Note: the PDK is modified. The flow below ran on IHP SG13G2 with a modified .lib file, in which the cells' delays, pin capacitances and power were randomly rescaled. The results are therefore not those of the original IHP SG13G2. The other PDK files (.lef, .gds, wire RC) are unchanged.

==> src/rtl/imul_div_seq_pkg.sv <==
// -----------------------------------------------------------------------------
// imul_div_seq_pkg
// Shared definitions for the sequential restoring divider:
//   - div_state_e  : controller state encodings (DIV_ST_IDLE, DIV_ST_RUN)
//   - div_cnt_w()  : iteration counter width, clog2(SIZE)+1
//   - DIV_DBZ_FILL : fill bit of the divide-by-zero quotient (all ones)
// -----------------------------------------------------------------------------
package imul_div_seq_pkg;

    typedef enum logic [0:0] {
        DIV_ST_IDLE = 1'b0,
        DIV_ST_RUN  = 1'b1
    } div_state_e;

    // Replicated SIZE times to form the all-ones divide-by-zero quotient.
    localparam logic DIV_DBZ_FILL = 1'b1;

    // One extra bit so the counter can represent SIZE itself.
    function automatic int div_cnt_w(input int size);
        return $clog2(size) + 1;
    endfunction

endpackage

==> src/rtl/imul_div_seq_div_step.sv <==
// -----------------------------------------------------------------------------
// imul_div_seq_div_step
// One combinational radix-2 restoring division iteration.
// Parameter:
//   SIZE       operand width (>= 2)
// Ports:
//   rem_i      working partial remainder
//   quo_i      working quotient / remaining dividend bits
//   divisor_i  divisor magnitude
//   rem_o      next partial remainder
//   quo_o      next quotient (new quotient bit shifted in at LSB)
// -----------------------------------------------------------------------------
module imul_div_seq_div_step #(
    parameter int SIZE = 16
) (
    input  logic [SIZE-1:0] rem_i,
    input  logic [SIZE-1:0] quo_i,
    input  logic [SIZE-1:0] divisor_i,
    output logic [SIZE-1:0] rem_o,
    output logic [SIZE-1:0] quo_o
);

    logic [SIZE:0] shifted;
    logic [SIZE:0] trial;
    logic          neg;

    always_comb begin
        // {rem,quo} shifted left by one: next dividend bit enters the remainder.
        shifted = {rem_i, quo_i[SIZE-1]};
        // Subtraction as A + ~B + 1, one bit wider so the MSB is the sign.
        trial   = shifted + ~{1'b0, divisor_i} + (SIZE+1)'(1);
        neg     = trial[SIZE];
        rem_o   = neg ? shifted[SIZE-1:0] : trial[SIZE-1:0];
        quo_o   = {quo_i[SIZE-2:0], ~neg};
    end

endmodule

==> src/rtl/imul_div_seq.sv <==
// -----------------------------------------------------------------------------
// imul_div_seq
// Sequential radix-2 restoring divider, one quotient bit per clock under a
// Start/Done handshake. Latency is SIZE cycles from accepted Start to Done;
// a zero divisor completes in one cycle with DivByZero set.
// Optional build macro: DIV_SIGNED_EN -- two's complement operands, result
// truncated toward zero (quotient sign = XOR of signs, remainder takes the
// dividend's sign). Undefined: unsigned operation.
// Parameter:
//   SIZE       operand / result width (>= 2)
// Ports:
//   Clock      rising-edge clock
//   Reset      asynchronous active-high reset
//   Start      request, sampled only while idle
//   Dividend   numerator, latched on accepted Start
//   Divisor    denominator, latched on accepted Start
//   Quotient   result, held until the next completion
//   Remainder  result, held until the next completion
//   Busy       high while an iteration sequence is running
//   Done       one-cycle completion pulse
//   DivByZero  divide-by-zero flag of the last completed operation
// -----------------------------------------------------------------------------
module imul_div_seq
    import imul_div_seq_pkg::*;
#(
    parameter int SIZE = 16
) (
    input  logic            Clock,
    input  logic            Reset,
    input  logic            Start,
    input  logic [SIZE-1:0] Dividend,
    input  logic [SIZE-1:0] Divisor,
    output logic [SIZE-1:0] Quotient,
    output logic [SIZE-1:0] Remainder,
    output logic            Busy,
    output logic            Done,
    output logic            DivByZero
);

    localparam int CNT_W = div_cnt_w(SIZE);

    // Control and output registers (reset)
    div_state_e        state_q, state_d;
    logic [CNT_W-1:0]  cnt_q, cnt_d;
    logic [SIZE-1:0]   quot_q, quot_d;
    logic [SIZE-1:0]   remo_q, remo_d;
    logic              done_q, done_d;
    logic              dbz_q, dbz_d;

    // Working datapath registers (no reset; loaded on accept)
    logic [SIZE-1:0]   wrem_q, wquo_q, wdvs_q;
`ifdef DIV_SIGNED_EN
    logic              sgnq_q, sgnr_q;
`endif

    logic              load;
    logic [SIZE-1:0]   rem_nxt, quo_nxt;

    // Operand magnitude; identity in the unsigned build.
    function automatic logic [SIZE-1:0] mag(input logic [SIZE-1:0] v);
`ifdef DIV_SIGNED_EN
        logic signed [SIZE-1:0] sv;
        sv = $signed(v);
        return (sv < 0) ? (~v + SIZE'(1)) : v;
`else
        return v;
`endif
    endfunction

    // Two's complement negation when s is set; the most-negative value wraps.
    function automatic logic [SIZE-1:0] neg_if(input logic [SIZE-1:0] v, input logic s);
        return s ? (~v + SIZE'(1)) : v;
    endfunction

    imul_div_seq_div_step #(.SIZE(SIZE)) u_step (
        .rem_i     (wrem_q),
        .quo_i     (wquo_q),
        .divisor_i (wdvs_q),
        .rem_o     (rem_nxt),
        .quo_o     (quo_nxt)
    );

    always_comb begin
        state_d = state_q;
        cnt_d   = cnt_q;
        quot_d  = quot_q;
        remo_d  = remo_q;
        done_d  = 1'b0;
        dbz_d   = dbz_q;
        load    = 1'b0;
        case (state_q)
            DIV_ST_IDLE: begin
                if (Start) begin
                    if (Divisor == '0) begin
                        quot_d = {SIZE{DIV_DBZ_FILL}};
                        remo_d = Dividend;
                        dbz_d  = 1'b1;
                        done_d = 1'b1;
                    end else begin
                        state_d = DIV_ST_RUN;
                        cnt_d   = '0;
                        load    = 1'b1;
                    end
                end
            end
            DIV_ST_RUN: begin
                cnt_d = cnt_q + CNT_W'(1);
                // Last step: the step result goes straight into the outputs.
                if (cnt_q == CNT_W'(SIZE-1)) begin
                    state_d = DIV_ST_IDLE;
`ifdef DIV_SIGNED_EN
                    quot_d  = neg_if(quo_nxt, sgnq_q);
                    remo_d  = neg_if(rem_nxt, sgnr_q);
`else
                    quot_d  = neg_if(quo_nxt, 1'b0);
                    remo_d  = neg_if(rem_nxt, 1'b0);
`endif
                    dbz_d   = 1'b0;
                    done_d  = 1'b1;
                end
            end
            default: state_d = DIV_ST_IDLE;
        endcase
    end

    // Control / output register stage
    always_ff @(posedge Clock or posedge Reset) begin
        if (Reset) begin
            state_q <= DIV_ST_IDLE;
            cnt_q   <= '0;
            quot_q  <= '0;
            remo_q  <= '0;
            done_q  <= 1'b0;
            dbz_q   <= 1'b0;
        end else begin
            state_q <= state_d;
            cnt_q   <= cnt_d;
            quot_q  <= quot_d;
            remo_q  <= remo_d;
            done_q  <= done_d;
            dbz_q   <= dbz_d;
        end
    end

    // Working register stage
    always_ff @(posedge Clock) begin
        if (load) begin
            wrem_q <= '0;
            wquo_q <= mag(Dividend);
            wdvs_q <= mag(Divisor);
`ifdef DIV_SIGNED_EN
            sgnq_q <= Dividend[SIZE-1] ^ Divisor[SIZE-1];
            sgnr_q <= Dividend[SIZE-1];
`endif
        end else if (state_q == DIV_ST_RUN) begin
            wrem_q <= rem_nxt;
            wquo_q <= quo_nxt;
        end
    end

    assign Quotient  = quot_q;
    assign Remainder = remo_q;
    assign Busy      = (state_q == DIV_ST_RUN);
    assign Done      = done_q;
    assign DivByZero = dbz_q;

endmodule

==> config.mk <==
export PLATFORM = ihp-sg13g2
export DESIGN_NAME = imul_div_seq
export DESIGN_NICKNAME = d
export VERILOG_FILES = /design/src/rtl/imul_div_seq_pkg.sv /design/src/rtl/imul_div_seq_div_step.sv /design/src/rtl/imul_div_seq.sv
export SDC_FILE = /design/constraint.sdc
export NUM_CORES = 1
export LEC_CHECK = 0
export ABC_AREA = 0
export BUFFER_PORTS_ARGS = -buffer_cell sg13g2_buf_2
export CORE_UTILIZATION = 38
export DETAILED_ROUTE_END_ITERATION = 8
export LIB_FILES = /design/modified/sg13g2_stdcell_typ_1p20V_25C.lib
export SYNTH_ARGS = -nofsm -noshare
export SYNTH_HDL_FRONTEND = slang
export SYNTH_SLANG_ARGS = --single-unit
export TNS_END_PERCENT = 1
==> constraint.sdc <==
create_clock -name Clock -period 1.22 [get_ports Clock]
set_input_delay 0.122 -clock Clock [delete_from_list [all_inputs] [get_ports Clock]]
set_output_delay 0.122 -clock Clock [all_outputs]
set_load 0.005 [all_outputs]
==> ihp-sg13g2_excerpts/config.mk <==
# Excerpt of ihp-sg13g2/config.mk
# The design's config.mk overrides what is set with ?=.
export DONT_USE_CELLS += \
sg13g2_lgcp_1 \
sg13g2_sighold \
sg13g2_slgcp_1 \
sg13g2_dfrbp_2
export IO_PLACER_V ?= Metal2
export IO_PLACER_H ?= Metal3
export CORE_MARGIN ?= 17.5
export PLACE_DENSITY ?= 0.65
export MIN_ROUTING_LAYER    ?= Metal2
export MAX_ROUTING_LAYER    ?= Metal5
==> ihp-sg13g2_excerpts/tech.lef <==
# Excerpt of ihp-sg13g2/lef/sg13g2_tech.lef
LAYER Metal1
  TYPE ROUTING ;
  DIRECTION HORIZONTAL ;
  PITCH 0.42 ;
  WIDTH 0.16 ;
END Metal1
LAYER Metal2
  TYPE ROUTING ;
  DIRECTION VERTICAL ;
  PITCH 0.48 ;
  WIDTH 0.20 ;
END Metal2
LAYER Metal3
  TYPE ROUTING ;
  DIRECTION HORIZONTAL ;
  PITCH 0.42 ;
  WIDTH 0.20 ;
END Metal3
LAYER Metal4
  TYPE ROUTING ;
  DIRECTION VERTICAL ;
  PITCH 0.48 ;
  WIDTH 0.20 ;
END Metal4
LAYER Metal5
  TYPE ROUTING ;
  DIRECTION HORIZONTAL ;
  PITCH 0.42 ;
  WIDTH 0.20 ;
END Metal5
# Excerpt of ihp-sg13g2/lef/sg13g2_stdcell.lef
SITE CoreSite
  CLASS CORE ;
  SIZE 0.48 BY 3.78 ;
END CoreSite
==> ihp-sg13g2_excerpts/setRC.tcl <==
# Excerpt of ihp-sg13g2/setRC.tcl
# kohm/um and pF/um, for estimates until the routed wires are extracted.
set_layer_rc -layer Metal2 -resistance 2.53519E-03 -capacitance 1.69121E-04
set_layer_rc -layer Metal3 -resistance 1.54329E-03 -capacitance 1.82832E-04
set_layer_rc -layer Metal4 -resistance 6.31424E-04 -capacitance 1.66454E-04
set_layer_rc -layer Metal5 -resistance 6.84051E-04 -capacitance 8.57431E-05
set_wire_rc -signal -resistance 2.07259E-03 -capacitance 1.73072E-04
set_wire_rc -clock -resistance 2.48603E-03 -capacitance 1.44812E-04
==> ihp-sg13g2_excerpts/modified/cells.lib <==
/* modified .lib: these are not the original PDK's values */
/* Excerpt of the modified library that the flow read. It holds, for a selection of cell families,
   the type with the most total area after synthesis. It also covers part of the worst setup path
   after synthesis. Some of that path's arcs have their delay table, with only the index points near
   the path's slews and loads. Of an arc's conditions, only those that set its delay on the path are
   kept. The other tables are samples, cut to their first index points. Everything else is left out.
   */
/* /design/modified/sg13g2_stdcell_typ_1p20V_25C.lib (modified) */
library (sg13g2_stdcell_typ_1p20V_25C) {
  delay_model : table_lookup;
  capacitive_load_unit (1,pf);
  leakage_power_unit : "1pW";
  time_unit : "1ns";
  voltage_unit : "1V";
  nom_voltage : 1.2;
  power_lut_template (POWER_7x7ds1) {
    variable_1 : input_transition_time;
    variable_2 : total_output_net_capacitance;
  }
  lu_table_template (TIMING_DELAY_7x7ds1) {
    variable_1 : input_net_transition;
    variable_2 : total_output_net_capacitance;
  }
  power_lut_template (passive_POWER_7x1ds1) {
    variable_1 : input_transition_time;
  }
  cell (sg13g2_a21oi_1) {
    area : 9.072;
    cell_leakage_power : 95.0159;
    pin (Y) {
      direction : "output";
      function : "!((A1*A2)+B1)";
      internal_power () {
        related_pin : "B1";
        rise_power (POWER_7x7ds1) {
          index_1 ("0.0186, 0.0966");
          index_2 ("0.001, 0.0234, 0.039");
          values ( \
            "0.00229297, 0.00275047, 0.00270826", \
            "0.00223219, 0.00249601, 0.00254512" \
          );
        }
      }
    }
    pin (A1) {
      direction : "input";
      capacitance : 0.00235086;
    }
    pin (A2) {
      direction : "input";
      capacitance : 0.0023786;
    }
    pin (B1) {
      direction : "input";
      capacitance : 0.00224507;
    }
  }
  cell (sg13g2_a221oi_1) {
    area : 14.5152;
    pin (Y) {
      direction : "output";
      function : "!((A1*A2)+(B1*B2)+C1)";
      timing () {
        related_pin : "B2";
        timing_sense : negative_unate;
        timing_type : combinational;
        when : "(A1 * !A2 * B1 * !C1)";
        cell_rise (TIMING_DELAY_7x7ds1) {
          index_1 ("0.0186, 0.0966");
          index_2 ("0.001, 0.0234, 0.039");
          values ( \
            "0.0880155, 0.251658, 0.364205", \
            "0.111739, 0.276824, 0.389644" \
          );
        }
      }
    }
    pin (A1) {
      direction : "input";
      capacitance : 0.00231391;
    }
    pin (A2) {
      direction : "input";
      capacitance : 0.00234193;
    }
    pin (B1) {
      direction : "input";
      capacitance : 0.00228113;
    }
    pin (B2) {
      direction : "input";
      capacitance : 0.00235606;
    }
    pin (C1) {
      direction : "input";
      capacitance : 0.0022276;
    }
  }
  cell (sg13g2_and3_1) {
    area : 12.7008;
    cell_leakage_power : 139.329;
    pin (X) {
      direction : "output";
      function : "(A*B*C)";
      timing () {
        related_pin : "A";
        timing_sense : positive_unate;
        timing_type : combinational;
        cell_rise (TIMING_DELAY_7x7ds1) {
          index_1 ("0.0186, 0.0966");
          index_2 ("0.001, 0.0234");
          values ( \
            "0.0548392, 0.10096", \
            "0.074237, 0.120669" \
          );
        }
      }
    }
    pin (A) {
      direction : "input";
      capacitance : 0.00248501;
    }
    pin (B) {
      direction : "input";
      capacitance : 0.00246412;
    }
    pin (C) {
      direction : "input";
      capacitance : 0.00247203;
    }
  }
  cell (sg13g2_buf_1) {
    area : 7.2576;
    cell_leakage_power : 107.007;
    pin (X) {
      direction : "output";
      function : "A";
    }
    pin (A) {
      direction : "input";
      capacitance : 0.00153911;
    }
  }
  cell (sg13g2_buf_4) {
    area : 14.5152;
    pin (X) {
      direction : "output";
      function : "A";
      timing () {
        related_pin : "A";
        timing_sense : positive_unate;
        timing_type : combinational;
        cell_rise (TIMING_DELAY_7x7ds1) {
          index_1 ("0.0186, 0.0966");
          index_2 ("0.001, 0.0936");
          values ( \
            "0.03614, 0.0747007", \
            "0.0574066, 0.0965705" \
          );
        }
      }
    }
    pin (A) {
      direction : "input";
      capacitance : 0.00251746;
    }
  }
  cell (sg13g2_dfrbpq_1) {
    area : 48.9888;
    cell_leakage_power : 439.044;
    pin (Q) {
      direction : "output";
      function : "IQ";
      timing () {
        related_pin : "CLK";
        timing_sense : non_unate;
        timing_type : rising_edge;
        cell_fall (TIMING_DELAY_7x7ds1) {
          index_1 ("0.0186, 0.0966, 0.174");
          index_2 ("0.001, 0.0234");
          values ( \
            "0.0802282, 0.108741", \
            "0.0997849, 0.128364", \
            "0.112932, 0.141496" \
          );
        }
      }
    }
    pin (CLK) {
      direction : "input";
      capacitance : 0.00240962;
      internal_power () {
        rise_power (passive_POWER_7x1ds1) {
          index_1 ("0.0186, 0.0966, 0.174");
          values ( \
            "0.0141399, 0.0136454, 0.0136792" \
          );
        }
      }
    }
    pin (D) {
      direction : "input";
      capacitance : 0.00123507;
    }
    pin (RESET_B) {
      direction : "input";
      capacitance : 0.00442539;
    }
    ff (IQ,IQN) {
      clear : "RESET_B'";
      clocked_on : "CLK";
      next_state : "D";
    }
  }
  cell (sg13g2_inv_1) {
    area : 5.4432;
    cell_leakage_power : 57.9629;
    pin (Y) {
      direction : "output";
      function : "!(A)";
      timing () {
        related_pin : "A";
        timing_sense : negative_unate;
        timing_type : combinational;
        cell_rise (TIMING_DELAY_7x7ds1) {
          index_1 ("0.0186, 0.0966");
          index_2 ("0.001, 0.0234, 0.039");
          values ( \
            "0.0106936, 0.0441464, 0.0666312", \
            "0.0207134, 0.0662371, 0.0896178" \
          );
        }
      }
    }
    pin (A) {
      direction : "input";
      capacitance : 0.00203589;
    }
  }
  cell (sg13g2_mux2_1) {
    area : 18.144;
    cell_leakage_power : 320.241;
    pin (X) {
      direction : "output";
      function : "(!S*A0)+(S*A1)";
      timing () {
        related_pin : "A0";
        timing_sense : positive_unate;
        timing_type : combinational;
        cell_fall (TIMING_DELAY_7x7ds1) {
          index_1 ("0.0186, 0.0966");
          index_2 ("0.001, 0.0234");
          values ( \
            "0.093298, 0.164751", \
            "0.123632, 0.196132" \
          );
        }
      }
    }
    pin (A0) {
      direction : "input";
      capacitance : 0.00278055;
    }
    pin (A1) {
      direction : "input";
      capacitance : 0.00288461;
    }
    pin (S) {
      direction : "input";
      capacitance : 0.00505031;
    }
  }
  cell (sg13g2_nand2b_1) {
    area : 9.072;
    cell_leakage_power : 141.48;
    pin (Y) {
      direction : "output";
      function : "!(!A_N*B)";
    }
    pin (A_N) {
      direction : "input";
      capacitance : 0.00213007;
    }
    pin (B) {
      direction : "input";
      capacitance : 0.0028741;
    }
  }
  cell (sg13g2_nand2b_2) {
    area : 14.5152;
    pin (Y) {
      direction : "output";
      function : "!(!A_N*B)";
      timing () {
        related_pin : "A_N";
        timing_sense : positive_unate;
        timing_type : combinational;
        cell_fall (TIMING_DELAY_7x7ds1) {
          index_1 ("0.0186, 0.0966");
          index_2 ("0.001, 0.0468, 0.078");
          values ( \
            "0.0800029, 0.178821, 0.242225", \
            "0.116268, 0.215299, 0.278785" \
          );
        }
      }
    }
    pin (A_N) {
      direction : "input";
      capacitance : 0.0020897;
    }
    pin (B) {
      direction : "input";
      capacitance : 0.00533488;
    }
  }
  cell (sg13g2_nor2_1) {
    area : 7.2576;
    cell_leakage_power : 93.7036;
    pin (Y) {
      direction : "output";
      function : "!(A+B)";
    }
    pin (A) {
      direction : "input";
      capacitance : 0.00240214;
    }
    pin (B) {
      direction : "input";
      capacitance : 0.00230606;
    }
  }
  cell (sg13g2_nor3_2) {
    area : 16.3296;
    pin (Y) {
      direction : "output";
      function : "!(A+B+C)";
      timing () {
        related_pin : "C";
        timing_sense : negative_unate;
        timing_type : combinational;
        cell_fall (TIMING_DELAY_7x7ds1) {
          index_1 ("0.0186, 0.0966");
          index_2 ("0.001, 0.0468");
          values ( \
            "0.0146836, 0.050276", \
            "0.0290716, 0.0813789" \
          );
        }
      }
    }
    pin (A) {
      direction : "input";
      capacitance : 0.00455016;
    }
    pin (B) {
      direction : "input";
      capacitance : 0.00454392;
    }
    pin (C) {
      direction : "input";
      capacitance : 0.00440176;
    }
  }
  cell (sg13g2_o21ai_1) {
    area : 9.072;
    cell_leakage_power : 117.775;
    pin (Y) {
      direction : "output";
      function : "!((A1+A2)*B1)";
      timing () {
        related_pin : "A1";
        timing_sense : negative_unate;
        timing_type : combinational;
        cell_rise (TIMING_DELAY_7x7ds1) {
          index_1 ("0.0186, 0.0966, 0.174");
          index_2 ("0.001, 0.0234, 0.039");
          values ( \
            "0.0441154, 0.147594, 0.218449", \
            "0.0629299, 0.168981, 0.240024", \
            "0.0751634, 0.187285, 0.258587" \
          );
        }
      }
      internal_power () {
        related_pin : "B1";
        rise_power (POWER_7x7ds1) {
          index_1 ("0.0186, 0.0966");
          index_2 ("0.001, 0.0234");
          values ( \
            "0.00165709, 0.00215961", \
            "0.00150703, 0.00192866" \
          );
        }
      }
    }
    pin (A1) {
      direction : "input";
      capacitance : 0.00340527;
    }
    pin (A2) {
      direction : "input";
      capacitance : 0.00337401;
    }
    pin (B1) {
      direction : "input";
      capacitance : 0.00324173;
    }
  }
  cell (sg13g2_or3_1) {
    area : 12.7008;
    pin (X) {
      direction : "output";
      function : "(A+B+C)";
      timing () {
        related_pin : "C";
        timing_sense : positive_unate;
        timing_type : combinational;
        cell_fall (TIMING_DELAY_7x7ds1) {
          index_1 ("0.0186, 0.0966");
          index_2 ("0.001, 0.0234");
          values ( \
            "0.0653312, 0.108669", \
            "0.0819569, 0.125672" \
          );
        }
      }
    }
    pin (A) {
      direction : "input";
      capacitance : 0.00204944;
    }
    pin (B) {
      direction : "input";
      capacitance : 0.00199683;
    }
    pin (C) {
      direction : "input";
      capacitance : 0.00189843;
    }
  }
  cell (sg13g2_or4_1) {
    area : 14.5152;
    cell_leakage_power : 162.583;
    pin (X) {
      direction : "output";
      function : "(A+B+C+D)";
    }
    pin (A) {
      direction : "input";
      capacitance : 0.0020444;
    }
    pin (B) {
      direction : "input";
      capacitance : 0.00197275;
    }
    pin (C) {
      direction : "input";
      capacitance : 0.00194687;
    }
    pin (D) {
      direction : "input";
      capacitance : 0.00188201;
    }
  }
  cell (sg13g2_tiehi) {
    area : 7.2576;
    cell_leakage_power : 46.4529;
    pin (L_HI) {
      direction : "output";
      function : "1";
    }
  }
  cell (sg13g2_xnor2_1) {
    area : 14.5152;
    cell_leakage_power : 260.988;
    pin (Y) {
      direction : "output";
      function : "!(A^B)";
    }
    pin (A) {
      direction : "input";
      capacitance : 0.00404769;
    }
    pin (B) {
      direction : "input";
      capacitance : 0.00366358;
    }
  }
  cell (sg13g2_xor2_1) {
    area : 14.5152;
    pin (X) {
      direction : "output";
      function : "(A^B)";
      timing () {
        related_pin : "B";
        timing_sense : positive_unate;
        timing_type : combinational;
        when : "!A";
        cell_fall (TIMING_DELAY_7x7ds1) {
          index_1 ("0.0186, 0.0966");
          index_2 ("0.001, 0.0234, 0.039");
          values ( \
            "0.0736777, 0.129107, 0.161131", \
            "0.102082, 0.158826, 0.191124" \
          );
        }
      }
    }
    pin (A) {
      direction : "input";
      capacitance : 0.00413659;
    }
    pin (B) {
      direction : "input";
      capacitance : 0.00369764;
    }
  }
}
Results with the modified .lib:
# The excerpt's cells in the synthesized netlist
[synth_cell_usage] lib_cell="dfrbpq_1" count=88 total_area_um2=4311.0
[synth_cell_usage] lib_cell="o21ai_1" count=60 total_area_um2=544.3
[synth_cell_usage] lib_cell="a21oi_1" count=55 total_area_um2=499.0
[synth_cell_usage] lib_cell="nor2_1" count=55 total_area_um2=399.2
[synth_cell_usage] lib_cell="buf_1" count=49 total_area_um2=355.6
[synth_cell_usage] lib_cell="mux2_1" count=19 total_area_um2=344.7
[synth_cell_usage] lib_cell="xnor2_1" count=22 total_area_um2=319.3
[synth_cell_usage] lib_cell="nand2b_1" count=35 total_area_um2=317.5
[synth_cell_usage] lib_cell="inv_1" count=22 total_area_um2=119.8
[synth_cell_usage] lib_cell="a221oi_1" count=8 total_area_um2=116.1
[synth_cell_usage] lib_cell="xor2_1" count=6 total_area_um2=87.1
[synth_cell_usage] lib_cell="and3_1" count=6 total_area_um2=76.2
[synth_cell_usage] lib_cell="or4_1" count=4 total_area_um2=58.1
[synth_cell_usage] lib_cell="buf_4" count=2 total_area_um2=29.0
[synth_cell_usage] lib_cell="nor3_2" count=1 total_area_um2=16.3
[synth_cell_usage] lib_cell="nand2b_2" count=1 total_area_um2=14.5
[synth_cell_usage] lib_cell="or3_1" count=1 total_area_um2=12.7
[synth_cell_usage] lib_cell="tiehi" count=1 total_area_um2=7.3
[synth_cell_usage] lib_cell="types not in the excerpt (16)" count=144 total_area_um2=1422.2
[synth_cell_usage] lib_cell="all cells" count=579 total_area_um2=9050.0

# Slew, load and delay along the worst setup path after synthesis
# Ideal clock, no wire load.
[synth_launch] path_type="register -> register" launch_clk_at_ns=0.0000
[synth_path_arcs] lib_cell="dfrbpq_1" arc="CLK->Q" edge_in_out="rise->fall" in_slew_ns=0.0000 fanout=3 output_load_pF=0.0082 cell_delay_ns=0.0848
[synth_path_arcs] lib_cell="nand2b_2" arc="A_N->Y" edge_in_out="fall->fall" in_slew_ns=0.0183 fanout=5 output_load_pF=0.0142 cell_delay_ns=0.1083
[synth_path_arcs] lib_cell="a221oi_1" arc="B2->Y" edge_in_out="fall->rise" in_slew_ns=0.0541 fanout=1 output_load_pF=0.0023 cell_delay_ns=0.1082
[synth_path_arcs] lib_cell="a21o_2" arc="A2->X" edge_in_out="rise->rise" in_slew_ns=0.0820 fanout=3 output_load_pF=0.0102 cell_delay_ns=0.1094
[synth_path_arcs] lib_cell="a21oi_2" arc="A2->Y" edge_in_out="rise->fall" in_slew_ns=0.0334 fanout=2 output_load_pF=0.0040 cell_delay_ns=0.0432
[synth_path_arcs] lib_cell="or3_1" arc="C->X" edge_in_out="fall->fall" in_slew_ns=0.0284 fanout=2 output_load_pF=0.0055 cell_delay_ns=0.0761
[synth_path_arcs] lib_cell="a221oi_1" arc="B1->Y" edge_in_out="fall->rise" in_slew_ns=0.0242 fanout=1 output_load_pF=0.0026 cell_delay_ns=0.0918
[synth_path_arcs] lib_cell="buf_4" arc="A->X" edge_in_out="rise->rise" in_slew_ns=0.0844 fanout=10 output_load_pF=0.0254 cell_delay_ns=0.0644
[synth_path_arcs] lib_cell="nor3_2" arc="C->Y" edge_in_out="rise->fall" in_slew_ns=0.0228 fanout=1 output_load_pF=0.0036 cell_delay_ns=0.0176
[synth_path_arcs] lib_cell="xor2_1" arc="B->X" edge_in_out="fall->fall" in_slew_ns=0.0138 fanout=2 output_load_pF=0.0050 cell_delay_ns=0.0818
[synth_path_arcs] lib_cell="mux2_1" arc="A1->X" edge_in_out="fall->fall" in_slew_ns=0.0485 fanout=1 output_load_pF=0.0027 cell_delay_ns=0.1104
[synth_path_arcs] lib_cell="mux2_1" arc="A0->X" edge_in_out="fall->fall" in_slew_ns=0.0337 fanout=1 output_load_pF=0.0012 cell_delay_ns=0.1000
[synth_capture] t_arrival_ns=0.9957 required_ns=1.1570 slack_ns=0.1613

Results with the modified .lib:
==> impl_metrics.json <==
{
  "outcome": "finished, violations left",
  "violations": "fanout limit",
  "drcViolationCount": 0,
  "gr-usage-all-layers_pct": 7.560,
  "rr_startpoint": "wrem_q[7]",
  "cts_tree": "done",
  "ios": 70,
  "period_needed_ps": 1181,
  "wl_um": 19950,
  "total_power_uw": 18510,
  "comb_power_share_pct": 35.2,
  "p_int_uw": 14040,
  "nFillCells": 1390,
  "grt_pass1_vias": 4631,
  "finalCritPeriodShare_pct": 96.82,
  "num_vias": 4623,
  "yosysMostFrequentCell": "dfrbpq_1",
  "synth_flop_cell": "dfrbpq_1",
  "final-hold-violation-count": 0,
  "switching_power_uw": 4465,
  "synth.area.top_cells": "dfrbpq_1 48%, o21ai_1 6.0%, a21oi_1 5.5%",
  "power.leakage_uw": 0.6842,
  "drive_gt1_share_pct": 15.16,
  "wl_per_cell_um": 27.00,
  "routabilityCongestion": 0.5161,
  "powerDensity_nw_per_um2": 1681,
  "grt_pass1_wl_um": 31280,
  "vias_per_cell": 6.256,
  "tapCellCount": 0,
  "finalClockSkew_ps": 4.543,
  "final_nets": 768,
  "io_buffers": 69,
  "diodes": 0,
  "netSwitchingFraction_pct": 24.13,
  "dp_hpwl_um": 15760,
  "cts_buffers": 17,
  "yosys.area.top_type": "dfrbpq_1",
  "dpl.cell_count": 703,
  "slew_violations": 0,
  "maxSlewHeadroom_pct": 83.00,
  "worst_pin_slew_ps": 426.2,
  "final_antenna_net_count": 0,
  "synth_cells": 579,
  "power_frac_seq_pct": 45.1,
  "synth_common_cells": "88 x dfrbpq_1, 60 x o21ai_1, 55 x a21oi_1, 55 x nor2_1, 49 x buf_1",
  "ctsLongestPathBuffers": 2,
  "cts-htree-levels": 4,
  "rows": 40,
  "clockPowerShare_pct": 19.7,
  "arrival_ps": 1230,
  "syn_area_sq_um": 9050,
  "synth.avg_cell_area_sq_um": 15.63,
  "rsz0062_at_grt": "true",
  "crit_start": "wrem_q[7]",
  "peakVddDrop_uv": 20720,
  "yosysSeqAreaShare_pct": 47.64,
  "clock.fmax_mhz": 846.6,
  "synth_top_area_share_pct": 47.64,
  "cp_max_fo": 6,
  "initial_core_util_pct": 38.97,
  "antenna_found_initial": 0,
  "clock_latency_ps": 120,
  "drv_cap": 0,
  "die_y_um": 189.3,
  "cp-start-kind": "register",
  "critPathRequiredTime_ps": 1270,
  "yosysUniqueCellTypes": 34,
  "yosysWarnings": 1,
  "cts.sink_count": 88,
  "finish.utilization_pct": 47.41,
  "fanout_violations": 1,
  "synthToLayoutAreaGrowth_pct": 21.65,
  "end_kind": "register",
  "die_x_um": 189.3,
  "clk_pin_slew_ps": 10,
  "clockRootBuffer": "buf_8",
  "hp-class": "in2async",
  "worstSetupPathType": "reg2reg",
  "grt_overflow_total": 0,
  "die_area_sq_um": 35840,
  "grt_max_degree": 17,
  "drt_iter0_drc": 321,
  "coreArea_sq_um": 23220,
  "finalSetupViolations": 0,
  "layout.cells.non_filler": 739,
  "drtPass1Iterations": 5,
  "ys_ff_latch": 88
}
-- per-stage QoR --
step / TNS [ps] / setup slack [ps] / hold slack [ps] / instance area (sq um)
2_1_floorplan: 0 / 161.3 / 150.0 / 9391
3_3_place_gp: 0 / 21.12 / 156.0 / 10040
3_5_place_dp: -5.753 / -5.753 / 157.7 / 10040
4_1_cts: 0 / 21.68 / 131.1 / 10920
5_1_grt: -518.3 / -48.96 / 132.3 / 11010
6_report: 0 / 38.79 / 142.9 / 11010
-- logic make-up (layout without fill, tap and decap cells) --
kind of cell / count (synthesis) / after routing / synth area share [%]
buffers and inverters: 78 / 191 / 6.235
AO/OA/AOI/OAI: 149 / 149 / 16.42
AND/OR/NAND/NOR: 216 / 216 / 21.33
XOR/XNOR: 28 / 28 / 4.491
flip-flops: 88 / 88 / 47.64
other: 1 / 48 / 0.08019
multiplexers: 19 / 19 / 3.809
-- routing by layer --
| metal | global-route usage, % | wire [um] |
|---|---|---|
| Metal5 | 0 | 37 |
| Metal2 | 18.55 | 10280 |
| Metal3 | 12.31 | 9168 |
| Metal4 | 0.03736 | 463 |
-- critical path, cell delays in order, from the launching register on --
cell	delay [ps]
dfrbpq_1	130
nand2b_1	110
nand4_1	130
or4_1	130
a21oi_2	50
or3_1	60
a221oi_1	50
buf_1	50
buf_1	40
nor3_1	80
buf_1	40
xnor2_1	90
a21oi_1	80
a21o_1	90
-- path summary, 6_finish.rpt --
kind / endpoint / slack [ps] / cells past startpoint
worst max-delay path: Remainder[12] / 40 / 13
worst min-delay path: Quotient[8] / 140 / 2
worst max register to register: Remainder[12] / 40 / 13
worst min register to register: Quotient[0] / 160 / 2
max in group asynchronous: Remainder[2] / 850 / 4
min in group Clock: wdvs_q[7] / 140 / 2
-- repair_timing --
action	CTS	global route
setup buffers	2	9
pin swaps	1	12
setup endpoints to repair	4	24
gates resized for setup	0	3
hold buffers	0	0
hold endpoints to repair	0	0
-- registers in the layout (all words and copies together) (netlist names) --
signal	cells
Quotient	16
Remainder	16
wdvs_q	16
wquo_q	16
wrem_q	16
cnt_q	5
Busy	1
DivByZero	1
Done	1
-- cell usage in the layout (no fill, tap or decap), types with 14 or more instances in the layout --
cell	count
buf_2	76
mux2_1	19
buf_1	68
a21oi_1	54
xnor2_1	22
a21o_1	14
nand2_1	26
nor3_1	16
tiehi	48
nor2_1	54
o21ai_1	60
nor2b_1	14
inv_1	22
nand2b_1	34
nand3_1	27
buf_16	16
dfrbpq_1	88
-- final cells by class --
type / count / area [sq um] / share of cell area, %
inverters: 22 / 119.8 / 1.088
clock buffers: 25 / 865.5 / 7.861
repair buffers: 144 / 1183 / 10.74
multi-input cells: 412 / 4182 / 37.99
flip-flops and latches: 88 / 4311 / 39.16
tie cells: 48 / 348.4 / 3.164
-- power groups by stage --
stage	Sequential [uW]	Combinational [uW]	Clock (uW)
after floorplan	7890	4850	0
after global placement	8310	6000	0
after detailed placement	8360	6130	0
after CTS	8350	6220	3680
after global routing	8490	7210	3780
final	8350	6520	3640
Power figures use the tool's default switching activity.
